### src/rtl/ad_pkg.sv
// Shared definitions for the ADC capture path: default sample width and the
// averaging FSM state type.
package ad_pkg;
  localparam int AD_DATA_W = 12;

  typedef enum logic [1:0] {
    IDLE  = 2'd0,
    ACCUM = 2'd1,
    PUSH  = 2'd2
  } avg_state_t;
endpackage

### src/rtl/ad_sync_fifo.sv
// First-word-fall-through synchronous FIFO. Same-cycle push and pop are allowed,
// including a push into a full FIFO that is being popped.
module ad_sync_fifo #(
  parameter int DATA_W     = 12,
  parameter int FIFO_DEPTH = 16
) (
  input  logic                          ad_clk,
  input  logic                          rst,
  input  logic                          wr_en,
  input  logic [DATA_W-1:0]             wr_data,
  output logic                          full,
  input  logic                          rd_en,
  output logic [DATA_W-1:0]             rd_data,
  output logic                          empty,
  output logic [$clog2(FIFO_DEPTH):0]   count
);
  localparam int AW = $clog2(FIFO_DEPTH);

  logic [DATA_W-1:0] mem [FIFO_DEPTH];
  logic [AW-1:0]     wr_ptr;
  logic [AW-1:0]     rd_ptr;
  logic              do_wr;
  logic              do_rd;

  assign empty = (count == '0);
  assign full  = count[AW];
  assign do_rd = rd_en && !empty;
  assign do_wr = wr_en && (!full || do_rd);

  // Storage is never reset; the head is masked while empty so it reads zero.
  assign rd_data = empty ? '0 : mem[rd_ptr];

  always_ff @(posedge ad_clk) begin
    if (do_wr) mem[wr_ptr] <= wr_data;
  end

  always_ff @(posedge ad_clk) begin
    if (rst) begin
      wr_ptr <= '0;
      rd_ptr <= '0;
      count  <= '0;
    end else begin
      if (do_wr) wr_ptr <= wr_ptr + 1'b1;
      if (do_rd) rd_ptr <= rd_ptr + 1'b1;
      case ({do_wr, do_rd})
        2'b10:   count <= count + 1'b1;
        2'b01:   count <= count - 1'b1;
        default: count <= count;
      endcase
    end
  end
endmodule

### src/rtl/ad_avg_buffer.sv
// Block averager for one ADC channel: means of 2^AVG_LOG2 consecutive samples
// are queued in a FWFT FIFO and drained over a valid/ready handshake.
module ad_avg_buffer
  import ad_pkg::*;
#(
  parameter int DATA_W     = AD_DATA_W,
  parameter int AVG_LOG2   = 2,
  parameter int FIFO_DEPTH = 16
) (
  input  logic                          ad_clk,
  input  logic                          rst,
  input  logic                          en,
  input  logic [DATA_W-1:0]             sample_in,
  input  logic                          sample_valid,
  output logic [DATA_W-1:0]             out_data,
  output logic                          out_valid,
  input  logic                          out_ready,
  output logic [$clog2(FIFO_DEPTH):0]   fifo_count,
  output logic                          overflow,
  input  logic                          clr_ovf
);
  localparam int ACC_W = DATA_W + AVG_LOG2;

  avg_state_t          state_p0;
  logic [ACC_W-1:0]    acc_p0;
  logic [ACC_W-1:0]    acc_sum;
  logic [AVG_LOG2-1:0] cnt_p0;
  logic [DATA_W-1:0]   mean_p1;
  logic                block_done;
  logic                block_end;
  logic                push_p1;
  logic                pop;
  logic                drop;
  logic                fifo_full;
  logic                fifo_empty;

  function automatic logic [DATA_W-1:0] block_mean(input logic [ACC_W-1:0] sum);
    return sum[ACC_W-1:AVG_LOG2];
  endfunction

  assign acc_sum    = acc_p0 + ACC_W'(sample_in);
  assign block_done = (cnt_p0 == {AVG_LOG2{1'b1}});
  assign block_end  = (state_p0 == ACCUM) && en && sample_valid && block_done;
  assign push_p1    = (state_p0 == PUSH);
  assign pop        = out_valid && out_ready;
  assign drop       = push_p1 && fifo_full && !pop;
  assign out_valid  = !fifo_empty;

  // Stage 0: accumulate samples; the block's last sample moves to PUSH.
  always_ff @(posedge ad_clk) begin
    if (rst) begin
      state_p0 <= IDLE;
      acc_p0   <= '0;
      cnt_p0   <= '0;
    end else begin
      case (state_p0)
        IDLE: begin
          acc_p0 <= '0;
          cnt_p0 <= '0;
          if (en) state_p0 <= ACCUM;
        end
        ACCUM: begin
          if (!en) begin
            state_p0 <= IDLE;
            acc_p0   <= '0;
            cnt_p0   <= '0;
          end else if (sample_valid) begin
            if (block_done) begin
              state_p0 <= PUSH;
              acc_p0   <= '0;
              cnt_p0   <= '0;
            end else begin
              acc_p0 <= acc_sum;
              cnt_p0 <= cnt_p0 + 1'b1;
            end
          end
        end
        PUSH: begin
          state_p0 <= en ? ACCUM : IDLE;
          if (en && sample_valid) begin
            acc_p0 <= ACC_W'(sample_in);
            cnt_p0 <= AVG_LOG2'(1);
          end else begin
            acc_p0 <= '0;
            cnt_p0 <= '0;
          end
        end
        default: begin
          state_p0 <= IDLE;
          acc_p0   <= '0;
          cnt_p0   <= '0;
        end
      endcase
    end
  end

  // Stage 1: registered mean, written to the FIFO during PUSH.
  always_ff @(posedge ad_clk) begin
    if (block_end) mean_p1 <= block_mean(acc_sum);
  end

  always_ff @(posedge ad_clk) begin
    if (rst)          overflow <= 1'b0;
    else if (drop)    overflow <= 1'b1;
    else if (clr_ovf) overflow <= 1'b0;
  end

  ad_sync_fifo #(
    .DATA_W     (DATA_W),
    .FIFO_DEPTH (FIFO_DEPTH)
  ) u_fifo (
    .ad_clk  (ad_clk),
    .rst     (rst),
    .wr_en   (push_p1),
    .wr_data (mean_p1),
    .full    (fifo_full),
    .rd_en   (out_ready),
    .rd_data (out_data),
    .empty   (fifo_empty),
    .count   (fifo_count)
  );
endmodule

### config.mk
export PLATFORM = ihp-sg13g2
export DESIGN_NAME = ad_avg_buffer
export DESIGN_NICKNAME = d
export VERILOG_FILES = /design/src/rtl/ad_pkg.sv /design/src/rtl/ad_sync_fifo.sv /design/src/rtl/ad_avg_buffer.sv
export SDC_FILE = /design/constraint.sdc
export NUM_CORES = 1
export LEC_CHECK = 0
export BUFFER_PORTS_ARGS = -buffer_cell sg13g2_buf_2
export CAP_MARGIN = 20
export CORE_ASPECT_RATIO = 0.75
export CORE_UTILIZATION = 50
export CTS_CLUSTER_SIZE = 5
export DETAILED_ROUTE_END_ITERATION = 8
export PLACE_DENSITY = 0.65
export SLEW_MARGIN = 20
export SYNTH_ARGS = -nofsm -noshare
export SYNTH_HDL_FRONTEND = slang
export SYNTH_SLANG_ARGS = --single-unit
### constraint.sdc
create_clock -name ad_clk -period 1.9 [get_ports ad_clk]
set_clock_uncertainty 0.15 [all_clocks]
set_input_delay 0.095 -clock ad_clk [delete_from_list [all_inputs] [get_ports ad_clk]]
set_output_delay 0.095 -clock ad_clk [all_outputs]
set_load 0.02 [all_outputs]
==> metrics, run 1 <==
Total Routed Length=36500 µm; max-fanout violation count=0; Clk pin slew, worst setup/hold paths=0.02 ns; fin nets=1288; final hold vios=0; Most used DFF post-synth=dfrbpq_1; share of post-route cells with drive strength above 1=11.3%; Ports=37; Vias/cell=5.77; Die Ht=215 µm; Crit Path Class=input pin to register; Cells after Synth=905; Hold Crit Class=input pin to register; # H-tree levels=3; CP Max Fanout=4; final core utilization=62.3%; total grt overflow=0; Leak=1190 nW; Die Area=58900 µm²; Iter 0 DRT Violations=267; Synth area leaders=dfrbpq_1 (55%), mux2_1 (17%), mux4_1 (10%); Final Cell Area=26400 µm²; vias in the first global route=8007; core area=42500 µm²; maximum clock rate=550 MHz; HPWL Detailed=27000 µm; CTS tree=done; top cell type's share of synthesized area=54.7%; unrepaired setup endpoints after global routing=no; post-synthesis sequential area ratio=54.7%; Synth Register Bits=240; Avg WL per Cell=28.8 µm; Clk Latency, worst-skew pair=0.32 ns; # DRC=0; Syn. warnings=1; post-synth cell types=34; Vias=7320; Metal4 Usage GRT=0%; Worst-Margin Slew=0.333 ns; Startpoint Class=input pin; top cells by count, synth=dfrbpq_1 (240), mux2_1 (200), buf_1 (71); largest net degree at the start of global routing=9; Critical-path top delay cell=dlygate4sd3_1; PD cells=483 nW/µm²; Largest stage delay, worst path=0.37 ns; Placed Area=23600 µm²; slew margin rel.=86.7%; Pins Over Slew Limit=0; clk sinks=240; Worst Path Required=1.93 ns; outcome=finished, final reports clean; routability cong.=0.452; most frequent cell after synthesis=dfrbpq_1; area growth from synthesis to layout=22.9%; Max-cap violations=0; CP cell instances=dlygate4sd3_1 > buf_2 > a22oi_1 > nor2_2 > a221oi_1 > buf_1 > nor4_2 > nor3_1 > nand3b_1 > nand3_1 > mux2_1 > a21oi_2; Worst Setup End Kind=register; Pre-antenna DRT Iters=4; Avg Cell Area, Syn=23.8 µm²; diode count=0; Synth Cell Area=21500 µm²; Metal2 Resource Use GR=18.6%; setup tns final=0 ns; Tot GR Track Use=8.19%; WP data arrival=1.85 ns; Post-DRT Antenna Nets=0; CTS Buffer Depth=3; # Taps=0; total power=12.8 mW; pre-CTS setup slack=0.0957 ns; initial antenna violation count=0; Die Wd=274 µm; post-synth top area cell=dfrbpq_1; row count=47; final period utilization=95.7%; Worst VDD drop=0.00980 V; TritonCTS buffer count=57; min cycle time layout=1.82 ns; Global Route Metal3 Usage=14.5%; Root Buffer=buf_8; number of setup violations in the final report=0; PortBufs=36; most used routing layer=Metal2; Final Worst Setup Slack=0.0821 ns; Initial Utilization=50.6%; first-pass GRT wire length=55900 µm
-- cells by family (layout without fill, tap and decap cells) --
kind of cell | after synthesis | after routing | share of synthesized area, %
buf+inv | 110 | 234 | 4.30
flops | 240 | 240 | 54.7
mux | 259 | 259 | 27.3
compound gates | 76 | 76 | 3.67
xor+xnor | 41 | 41 | 2.77
simple gates | 178 | 178 | 7.23
other cells | 1 | 240 | 0.0337
-- final timing paths --
check / to / cells after the start / startpoint / slack [ns]
setup / recovery: acc_p0[12]$_SDFFE_PP0P_ / 12 / sample_in[0] / 0.08
hold / removal: u_fifo.count[0]$_SDFFE_PP0P_ / 4 / out_ready / 0.06
setup reg to reg: acc_p0[12]$_SDFFE_PP0P_ / 10 / acc_p0[1]$_SDFFE_PP0P_ / 0.10
hold reg to reg: mean_p1[1]$_DFFE_PP_ / 2 / mean_p1[1]$_DFFE_PP_ / 0.15
-- registers in the layout, summed over array words and instances (netlist names), named ones only --
signal,count
state_p0,2
u_fifo.rd_ptr,4
overflow,1
acc_p0,14
u_fifo.mem,192
u_fifo.count,5
u_fifo.wr_ptr,4
mean_p1,12
cnt_p0,2
-- through the flow --
stage / hold WS [ns] / instances
after floorplan: 0.0305 / 1144
after global placement: 0.118 / 1187
after detailed placement: 0.121 / 1187
after CTS: 0.0347 / 1265
after global routing: 0.0693 / 1268
final: 0.0617 / 1268
-- critical path: cells and delay by family --
kind	cells	cell delay, ns
AOI/OAI and AO/OA	3	0.45
buffers and inverters	3	0.60
muxes	1	0.19
and+or+nand+nor	5	0.51
-- cell type report --
class                   count  area [µm²]
tie cells                 240        1740
inverters                  12        65.3
repair buffers            165        1620
fillers                  1988       16000
flip-flops and latches    240       11800
clock buffers              57        2390
multi-input cells         554        8860
-- layout by cell type, fill, tap and decap left out, types with 11 or more instances in the layout --
master | synthesis | final
buf_8 | 5 | 14
o21ai_1 | 26 | 26
buf_1 | 71 | 76
a22oi_1 | 11 | 11
tiehi | 1 | 240
dfrbpq_1 | 240 | 236
buf_2 | 17 | 57
nand2_1 | 38 | 37
xor2_1 | 17 | 17
nand2b_1 | 15 | 15
mux2_1 | 200 | 200
and2_1 | 15 | 15
buf_16 | 0 | 48
xnor2_1 | 24 | 24
dlygate4sd3_1 | 0 | 21
inv_1 | 12 | 12
a21oi_1 | 22 | 21
mux4_1 | 59 | 59
nor2_1 | 47 | 46
nand3_1 | 16 | 16
-- where the power goes --
group / internal, mW / switching [mW] / total, mW
combinational: 0.0674 / 0.129 / 0.196
clock: 3.99 / 1.73 / 5.72
sequential: 6.86 / 0.00593 / 6.86
-- per-layer routing --
layer,vias to the layer above,wire [µm]
Metal1,3973,-
Metal2,3298,18300
Metal3,49,17700
Metal4,0,494
Metal5,-,0
-- timing repair --
item / CTS / global route
endpoints found under the hold margin: 25 / 0
endpoints found under the setup margin: 2 / 17
setup buffers: 0 / 3
resized for setup: 2 / 17
hold buffers: 21 / 0
pin swaps: 0 / 8
Power figures use the tool's default switching activity.
==> run 2: changes to the inputs <==
--- a/config.mk
+++ b/config.mk
@@ -6,11 +6,13 @@
 export NUM_CORES = 1
 export LEC_CHECK = 0
 export BUFFER_PORTS_ARGS = -buffer_cell sg13g2_buf_2
-export CAP_MARGIN = 20
+export CAP_MARGIN = 30
 export CORE_ASPECT_RATIO = 0.75
 export CORE_UTILIZATION = 50
 export CTS_CLUSTER_SIZE = 5
 export DETAILED_ROUTE_END_ITERATION = 8
+export GPL_TIMING_DRIVEN = 0
+export HOLD_SLACK_MARGIN = 0.12
 export PLACE_DENSITY = 0.65
 export SLEW_MARGIN = 20
 export SYNTH_ARGS = -nofsm -noshare
==> metrics, run 2 (synthesis results as in run 1) <==
Worst Path Required=1.95 ns; Initial Utilization=50.6%; CTS Buffer Depth=3; fin nets=1333; slew margin rel.=85.5%; diode count=0; Worst Setup End Kind=register; Final Worst Setup Slack=0.0642 ns; most common cell after layout, fill and taps aside=tiehi; Post-DRT Antenna Nets=0; R2R depth=12; Die Area=58900 µm²; total power=12.8 mW; WP data arrival=1.88 ns; Leak=1160 nW; Vias=7498; core area=42500 µm²; clk sinks=240; row count=47; max-fanout violation count=0; outcome=finished, final reports clean; Iter 0 DRT Violations=275; final hold vios=0; pre-CTS setup slack=-0.569 ns; setup tns final=0 ns; Pins Over Slew Limit=0; Die Wd=274 µm; Hold Crit Depth=1; CP Max Fanout=4; Tot GR Track Use=8.91%; routability cong.=0.452; # fillers=1945; largest net degree at the start of global routing=9; Die Ht=215 µm; Top reg by flops=u_fifo.mem; Hold Crit Class=register to register; # H-tree levels=3; Vias/cell=5.71; min cycle time layout=1.84 ns; final period utilization=96.6%; Worst VDD drop=0.00907 V; initial antenna violation count=0; # DRC=0; PD cells=471 nW/µm²; vias in the first global route=8133; Crit Path Class=input pin to register; number of setup violations in the final report=0; Pre-antenna DRT Iters=4; Largest regs=u_fifo.mem x192, acc_p0 x14, mean_p1 x12; total grt overflow=0; area growth from synthesis to layout=26.2%; Clk Latency, worst-skew pair=0.31 ns; Root Buffer=buf_8; TritonCTS buffer count=57; max FFs per register=192; first-pass GRT wire length=59300 µm; Ports=37; PortBufs=27; # Taps=0; Startpoint Class=input pin; most frequent cells in the layout=tiehi (240), dfrbpq_1 (236), mux2_1 (200), buf_1 (101); Clk pin slew, worst setup/hold paths=0.02 ns; share of post-route cells with drive strength above 1=13.0%; FF/Latch Area=11800 µm²; CTS tree=done; Worst-Margin Slew=0.363 ns; Max-cap violations=0; Avg WL per Cell=30.4 µm; multi-input combinational cell area=8910 µm²; maximum clock rate=545 MHz; HPWL Detailed=30000 µm; Total Routed Length=40000 µm
==> run 2: path summary, 6_finish.rpt <==
path | start | to | slack [ns]
min | u_fifo.mem[15][11]$_DFFE_PP_ | u_fifo.mem[15][11]$_DFFE_PP_ | 0.16
min reg2reg | u_fifo.mem[15][11]$_DFFE_PP_ | u_fifo.mem[15][11]$_DFFE_PP_ | 0.16
max reg2reg | acc_p0[4]$_SDFFE_PP0P_ | acc_p0[9]$_SDFFE_PP0P_ | 0.08
max | sample_in[2] | acc_p0[9]$_SDFFE_PP0P_ | 0.06
==> run 2: final cells by class <==
class                   count  share of cell area, %
plain buffers              94                   3.32
clock buffers              57                   8.80
inverters                  12                  0.241
multi-input cells         554                   32.8
flip-flops and latches    240                   43.3
tie cells                 240                   6.42
repair buffers            116                   5.07
==> run 2: through the flow <==
step / cells / utilization, % / area (µm²) / hold slack (ns)
global placement: 1171 / 55.3 / 23500 / 0.119
global route: 1313 / 63.9 / 27100 / 0.169
CTS: 1302 / 63.3 / 26900 / 0.167
finish: 1313 / 63.9 / 27100 / 0.164
floorplan: 1144 / - / 23200 / 0.0305
detailed placement: 1222 / 56.2 / 23900 / 0.121
==> run 2: report_power, final <==
group / switching, mW / total [mW] / internal [mW]
registers: 0.00309 / 6.86 / 6.86
clock network: 1.71 / 5.70 / 3.99
logic: 0.135 / 0.215 / 0.0793
==> run 2: repair_timing <==
item	4_1_cts	5_1_grt
setup buffers	2	13
endpoints found under the setup margin	135	140
gates resized for setup	52	32
endpoints found under the hold margin	46	0
hold buffers	23	0
pin swaps	2	16
==> run 2: critical path: stages <==
cell	delay [ns]
dlygate4sd3_1	0.34
buf_2	0.10
nand2_2	0.07
o21ai_1	0.16
a221oi_1	0.13
buf_4	0.12
nor3_2	0.14
buf_1	0.11
a21o_1	0.11
o21ai_1	0.06
xnor2_1	0.14
mux2_1	0.19
a21o_1	0.12
==> run 2: metal layers <==
| layer | wire, µm | global-route usage, % | vias to the layer above |
|---|---|---|---|
| Metal1 | - | - | 4057 |
| Metal2 | 18800 | 18.8 | 3375 |
| Metal3 | 20700 | 17.0 | 66 |
| Metal4 | 431 | 0 | 0 |
| Metal5 | 0 | 0 | - |
